[src/rtl/instr_mem_loader.sv]
// Packs a big-endian byte stream into 32-bit words and writes them into instruction RAM.
// Keeps the core in reset until the whole image is written. Optional LOADER_CHECKSUM_EN adds a trailer-byte check.
module instr_mem_loader #(
  parameter int DATA_WIDTH      = 32,
  parameter int INSTR_MEM_DEPTH = 1024,
  parameter int CNT_WIDTH       = 11
) (
  input  logic                  CLK,
  input  logic                  RST,
  input  logic                  start,
  input  logic [CNT_WIDTH-1:0]  word_count,
  input  logic [7:0]            byte_in,
  input  logic                  byte_valid,
  output logic                  byte_ready,
  output logic                  WE,
  output logic [DATA_WIDTH-1:0] A,
  output logic [DATA_WIDTH-1:0] WD,
  output logic                  cpu_rst_n,
  output logic                  busy,
  output logic                  done,
  output logic                  error
);

`ifdef LOADER_CHECKSUM_EN
  typedef enum logic [2:0] {IDLE, RECV, WRITE, CHK, DONE, ERR} state_t;
`else
  typedef enum logic [2:0] {IDLE, RECV, WRITE, DONE, ERR} state_t;
`endif

  localparam logic [CNT_WIDTH-1:0] DEPTH_C = CNT_WIDTH'(INSTR_MEM_DEPTH);

  state_t                state, state_n;
  logic [CNT_WIDTH-1:0]  word_idx, word_idx_n;
  logic [CNT_WIDTH-1:0]  cnt_q, cnt_q_n;
  logic [1:0]            byte_cnt, byte_cnt_n;
  logic [DATA_WIDTH-1:0] shreg, shreg_n;
  logic                  ready_n, we_n, cpu_rst_n_n, busy_n, done_n, error_n;
  logic [DATA_WIDTH-1:0] a_n, wd_n;
`ifdef LOADER_CHECKSUM_EN
  logic [7:0]            sum, sum_n;
`endif

  always_ff @(posedge CLK or negedge RST) begin
    if (!RST) begin
      state      <= IDLE;
      word_idx   <= '0;
      cnt_q      <= '0;
      byte_cnt   <= '0;
      shreg      <= '0;
      byte_ready <= 1'b0;
      WE         <= 1'b0;
      A          <= '0;
      WD         <= '0;
      cpu_rst_n  <= 1'b0;
      busy       <= 1'b0;
      done       <= 1'b0;
      error      <= 1'b0;
`ifdef LOADER_CHECKSUM_EN
      sum        <= '0;
`endif
    end else begin
      state      <= state_n;
      word_idx   <= word_idx_n;
      cnt_q      <= cnt_q_n;
      byte_cnt   <= byte_cnt_n;
      shreg      <= shreg_n;
      byte_ready <= ready_n;
      WE         <= we_n;
      A          <= a_n;
      WD         <= wd_n;
      cpu_rst_n  <= cpu_rst_n_n;
      busy       <= busy_n;
      done       <= done_n;
      error      <= error_n;
`ifdef LOADER_CHECKSUM_EN
      sum        <= sum_n;
`endif
    end
  end

  // Outputs are decoded from the next state so that they are registered yet line up with the state.
  always_comb begin
    state_n    = state;
    word_idx_n = word_idx;
    cnt_q_n    = cnt_q;
    byte_cnt_n = byte_cnt;
    shreg_n    = shreg;
`ifdef LOADER_CHECKSUM_EN
    sum_n      = sum;
`endif

    case (state)
      IDLE, DONE, ERR: begin
        if (start) begin
          if (word_count == '0 || word_count > DEPTH_C) begin
            state_n = ERR;
          end else begin
            state_n    = RECV;
            word_idx_n = '0;
            byte_cnt_n = '0;
            cnt_q_n    = word_count;
`ifdef LOADER_CHECKSUM_EN
            sum_n      = '0;
`endif
          end
        end
      end
      RECV: begin
        if (byte_valid && byte_ready) begin
          shreg_n    = {shreg[DATA_WIDTH-9:0], byte_in};
          byte_cnt_n = byte_cnt + 2'd1;
`ifdef LOADER_CHECKSUM_EN
          sum_n      = sum + byte_in;
`endif
          if (byte_cnt == 2'd3) state_n = WRITE;
        end
      end
      WRITE: begin
        word_idx_n = word_idx + 1'b1;
        byte_cnt_n = '0;
        if (word_idx_n == cnt_q) begin
`ifdef LOADER_CHECKSUM_EN
          state_n = CHK;
`else
          state_n = DONE;
`endif
        end else begin
          state_n = RECV;
        end
      end
`ifdef LOADER_CHECKSUM_EN
      CHK: begin
        if (byte_valid && byte_ready) begin
          state_n = (8'(sum + byte_in) == 8'd0) ? DONE : ERR;
        end
      end
`endif
      default: state_n = IDLE;
    endcase

`ifdef LOADER_CHECKSUM_EN
    ready_n = (state_n == RECV) || (state_n == CHK);
    busy_n  = (state_n == RECV) || (state_n == WRITE) || (state_n == CHK);
`else
    ready_n = (state_n == RECV);
    busy_n  = (state_n == RECV) || (state_n == WRITE);
`endif
    we_n        = (state_n == WRITE);
    cpu_rst_n_n = (state_n == DONE);
    done_n      = (state_n == DONE);
    error_n     = (state_n == ERR);
    a_n         = A;
    wd_n        = WD;
    if (state_n == WRITE) begin
      a_n  = DATA_WIDTH'({word_idx_n, 2'b00});
      wd_n = shreg_n;
    end
  end

endmodule

[config.mk]
export PLATFORM = ihp-sg13g2
export DESIGN_NAME = instr_mem_loader
export DESIGN_NICKNAME = d
export VERILOG_FILES = /design/src/rtl/instr_mem_loader.sv
export SDC_FILE = /design/constraint.sdc
export NUM_CORES = 1
export LEC_CHECK = 0
export BUFFER_PORTS_ARGS = -buffer_cell sg13g2_buf_1
export CORE_ASPECT_RATIO = 0.75
export CORE_MARGIN = 18
export CORE_UTILIZATION = 40
export DETAILED_ROUTE_END_ITERATION = 8
export GPL_TIMING_DRIVEN = 1
export SETUP_SLACK_MARGIN = 0.5
export SYNTH_ARGS = -nofsm -noshare
export SYNTH_HDL_FRONTEND = slang
export SYNTH_SLANG_ARGS = --single-unit
[constraint.sdc]
create_clock -name CLK -period 2.5 [get_ports CLK]
set_clock_uncertainty 0.2 [all_clocks]
set_input_delay 0 -clock CLK [delete_from_list [all_inputs] [get_ports CLK]]
set_output_delay 0 -clock CLK [all_outputs]
set_load 0.01 [all_outputs]
# Word level (Yosys, flattened, before mapping)
# Cells that the tools add are included.
# op_classes
n_lt_le_gt_ge,1
eq_ne,13
addsub,2
mux,15
n_reduce_logical,9
bitwise,1
# ops
op,n
32-bit two-way mux,2
11-bit two-way mux,2
11-bit one-hot mux with 2 select lines,1
"3-bit by 2-bit equality test with 1-bit output, second input constant",4
3-bit two-way mux,4
"11-bit by 1-bit adder with 11-bit output, second input constant",1
11-bit equality test,1
"11-bit greater-than comparator, second input constant",1
11-bit zero test,1
3-bit one-hot mux with 3 select lines,1
2-bit two-way mux,4
"3-bit by 1-bit equality test with 1-bit output, second input constant",2
"3-bit equality test, second input constant",2
"2-bit != test, second input constant",3
2-bit one-hot mux with 3 select lines,1
4-bit AND reduction,1
3-bit zero test,1
3-bit AND reduction,1
3-bit nonzero test,1
3-bit OR reduction,1
"2-bit by 1-bit adder with 2-bit output, second input constant",1
"2-bit equality test, second input constant",1
1-bit logical OR,2
1-bit logical AND,1
1-bit inverter,1
# word_totals
regBits,107
elab_cells,53
input_bits,23

# Depth between registers and ports, before layout
# depth
word_depth,7
ltp_mapped,8
mapped_depth_nobuf,6

# Worst setup path before layout
# Ideal clock, no wire load.
# synth_timing
path_kind,register to register
from,register word_idx[1]
to,register busy
period_less_slack_ns,1.467
n_path_buf,1
slack_ns,1.033
stages_incl_launch_ff,8
required_ns,2.181
t_arrival_ns,1.147
cell_sequence,dfrbpq_1 -> buf_8 -> nand4_1 -> nor2_2 -> mux2_1 -> a22oi_1 -> a221oi_1 -> or2_1
# synth_via
elab_chain_len,6
# synth_rtl
item,line,text
"start, declared",33,"logic [CNT_WIDTH-1:0] word_idx, word_idx_n;"
"start signal, assigned",63,word_idx <= word_idx_n;
11-bit by 1-bit adder with 11-bit output,119,word_idx_n = word_idx + 1'b1;
11-bit equality test,121,if (word_idx_n == cnt_q) begin
2-bit two-way mux,121,
3-bit one-hot mux with 3 select lines,92,case (state)
3-bit by 1-bit equality test with 1-bit output,--,
net ready_n,37,"logic ready_n, we_n, cpu_rst_n_n, busy_n, done_n, error_n;"
1-bit logical OR,146,busy_n = (state_n == RECV) || (state_n == WRITE);
net busy_n,37,
"end signal, assigned",72,busy <= busy_n;
"end, declared",19,"output logic busy,"
# The timed path passes the listed nets, and every way through them passes these cells.
# A chain may end at the register's enable or synchronous reset.

# Final worst setup path
# layout_timing
from,input port word_count[2]
to,register cnt_q[4]
# layout_via
elab_chain_len,4
# layout_rtl
item,line,text
"start, declared",11,"input logic [CNT_WIDTH-1:0] word_count,"
11-bit greater-than comparator / 11-bit zero test (equally long branches),95,if (word_count == '0 || word_count > DEPTH_C) begin
1-bit logical OR (*),95,
1-bit inverter (no line) (*),--,
3-bit AND reduction (no line) (*),--,
"end signal, assigned",64,cnt_q <= cnt_q_n;
"end, declared",34,"logic [CNT_WIDTH-1:0] cnt_q, cnt_q_n;"
# Every way passes the cells marked *; elsewhere a longest branch is shown, timed or not.

==> impl_metrics.ini <==
[setup_path]
critPathLaunchType = primary input
criticalPathCategory = in2reg
cp-end-kind = flip-flop
worstPathCellList = dlygate4sd3_1 -> buf_1 -> nor4_1 -> nand3_1 -> xor2_1 -> nand3_1 -> buf_2 -> mux2_1
reg2regPathDepth = 6
crit_fanout = 8
worstPathBufferInverterCount = 3
cp_top_family = simple AND/OR/NAND/NOR gates
cp_slowest_stage_delay_ps = 390
critPathRequiredTime_ps = 2470
r2r-end = WD[21]
crit_arrival_ps = 1800
ff2ff_setup_slack_ps = 680
cpMaxStageDelayCell = nand3_1
worstReg2RegStart = state[0]
crit_top_cell = nand3_1

[worst_hold_path]
hold_start = byte_in[2]
hold_depth = 3
min_path_type = in2reg
min_to = shreg[2]

[place]
place.gp.congestion = 0.507
portBuffers = 71
place_hpwl_um = 11500

[route]
drt_iter0_markers = 153
routedWlPerCell_um = 29.3
ant_nets = 0
drc = 0
routed_wl_um = 15100
vias = 3153
first_pass_iters = 4
wl_metal2_um = 7730
wl_metal4_um = 130
wl_metal3_um = 7260
highest_layer = Metal4
routed_via_density = 6.11

[timing]
rsz0062_at_grt = false
setup_violations = 0
slew_headroom = 0.830
fin_setup_tns_ps = 0
max_freq_ghz = 0.549
period_share = 0.728
tightest_slew_ps = 427
slew_viol_final = 0
hold_slack_ps = 70.8
drv_fanout = 1
finalCriticalPeriod_ps = 1820
finalHoldViolations = 0

[power_and_ir_drop]
combPwrFrac = 0.164
power_frac_seq = 0.587
power.density_mw_per_mm2 = 569
p_switching_w = 0.00115
irDropWorstVdd_v = 0.0108
switching_share = 0.197
p_int_w = 0.00470
clkPwrFrac = 0.249
cellLeakagePower_nw = 737

[yosys]
synth_flop_cell = dfrbpq_1
yosysSeqAreaShare = 0.615
synth.distinct_cells = 29
syn_area_mm2 = 0.00844
synth_seq_cells = 106
synth.yosys.warnings = 1
postSynthCellCount = 378
synth_area_per_cell_um2 = 22.3

[floorplan]
initial_utilization = 0.404
nWellTaps = 0
die_x_um = 204
core_mm2 = 0.0209
fp.dieH_um = 162
io_pins = 93
die-area_mm2 = 0.0330
num_rows = 33

[global_route]
grt_pass1_vias = 3488
grt_overflow = 0
antenna_found_initial = 0
grt_first_pass_wirelength_um = 23700
grt_max_degree = 17
grt.total_usage = 0.0633

[clock_tree]
htreeDepth = 4
clkLatencyLatePin_ps = 300
postCtsHoldBufs = 24
cts_setup_buffers = 0
cts.sinks = 106
cts-resized-gates = 0
clockBufferDepth = 2
cts.root.buffer_cell = buf_8
numCtsBuffers = 17
cts_tree = done
clk_pin_slew_ps = 30

[cells_and_area]
synthToLayoutAreaGrowth_pct = 21.6
utilization = 0.491
final_nets = 535
diodes = 0
drive_above_1_share = 0.0446

[run_status]
status = finished with violations
failed_checks = max-fanout violations

[run]
cap_violations = 0
-- stage by stage --
| stage | power (W) | instance area, um2 | std cells | setup slack, ps |
|---|---|---|---|---|
| CTS | 0.00590 | 10300 | 516 | 665 |
| finish | 0.00585 | 10300 | 516 | 680 |
| floorplan | 0.00401 | 8590 | 398 | 1030 |
| detailed placement | 0.00439 | 9090 | 469 | 708 |
| global placement | 0.00436 | 9090 | 469 | 738 |
| global route | 0.00611 | 10300 | 516 | 555 |
-- power by group through the flow --
stage / clock (W) / sequential [W] / combinational [W]
global placement: 0 / 0.00346 / 0.000907
CTS: 0.00148 / 0.00345 / 0.000978
floorplan: 0 / 0.00343 / 0.000574
global route: 0.00153 / 0.00350 / 0.00107
finish: 0.00146 / 0.00343 / 0.000957
detailed placement: 0 / 0.00346 / 0.000929
-- layout make-up --
type | instances | area [um2]
timing repair buffer | 132 | 1180
inverter | 10 | 54.4
sequential | 106 | 5190
tie | 21 | 152
multi-input combinational | 224 | 2900
clock buffer | 17 | 749
fill | 1133 | 10600
clock inverter | 6 | 32.7
-- layer usage --
layer | up-vias | GRT usage
Metal5 | - | 0
Metal4 | 0 | 0
Metal3 | 32 | 0.108
Metal2 | 1488 | 0.150
Metal1 | 1633 | -
-- flip-flops by register name, indices dropped and copies added (netlist names) --
name / cells
WD: 32
shreg: 32
A: 11
cnt_q: 11
word_idx: 11
byte_cnt: 2
state: 2
WE: 1
busy: 1
byte_ready: 1
done: 1
error: 1
-- placed cells by master, fill, tap and decap left out --
cell | synthesis | layout
dlygate4sd3_1 | 0 | 24
dfrbpq_1 | 106 | 106
nor2b_1 | 4 | 4
nor3_1 | 6 | 6
buf_8 | 1 | 1
nand4_1 | 2 | 2
xor2_1 | 5 | 5
or2_1 | 3 | 3
nand3b_1 | 4 | 4
nand2_1 | 11 | 11
xnor2_1 | 8 | 8
a221oi_1 | 2 | 2
a21oi_1 | 14 | 14
buf_16 | 0 | 16
mux2_1 | 84 | 84
o21ai_1 | 18 | 18
nor2_1 | 18 | 18
and3_1 | 3 | 3
and2_1 | 6 | 6
nor2_2 | 1 | 1
nand3_1 | 11 | 11
buf_1 | 34 | 103
or3_1 | 3 | 3
a21o_1 | 3 | 3
or4_1 | 1 | 1
tielo | 1 | 21
nand2b_1 | 6 | 6
inv_1 | 10 | 16
nor4_1 | 4 | 4
buf_2 | 2 | 5
a22oi_1 | 7 | 7
-- logic make-up (layout without fill, tap and decap cells) --
group	count (synthesis)	in the layout	synth area share
other	1	21	0.000860
XOR/XNOR	13	13	0.0223
flip-flops	106	106	0.615
multiplexers	84	84	0.180
AND/OR/NAND/NOR	83	83	0.0894
AO/OA/AOI/OAI	44	44	0.0513
buffers and inverters	47	165	0.0406
-- cell usage after synthesis (4+ instances only) --
cell type	n	area (um2)
a21oi_1	14	127
a22oi_1	7	75.9
and2_1	6	54.4
buf_1	34	247
dfrbpq_1	106	5190
inv_1	10	54.4
mux2_1	84	1520
nand2_1	11	79.8
nand2b_1	6	54.4
nand3_1	11	99.8
nand3b_1	4	50.8
nor2_1	18	131
nor2b_1	4	36.3
nor3_1	6	54.4
nor4_1	4	43.5
o21ai_1	18	163
xnor2_1	8	116
xor2_1	5	72.6
-- worst max-delay path by stage --
stage / start / end / cells after the start
after floorplan: word_idx[1] / busy / 7
after global placement: state[0] / WD[21] / 6
after detailed placement: state[0] / WD[21] / 6
after CTS: word_count[3] / cnt_q[4] / 8
after global routing: word_count[3] / cnt_q[0] / 8
final: word_count[2] / cnt_q[4] / 8
-- tightest hold or removal path, stage by stage --
cell	delay [ps]
dlygate4sd3_1	340
buf_1	60
mux2_1	100
No activity file was read; power rests on OpenSTA's default activity.
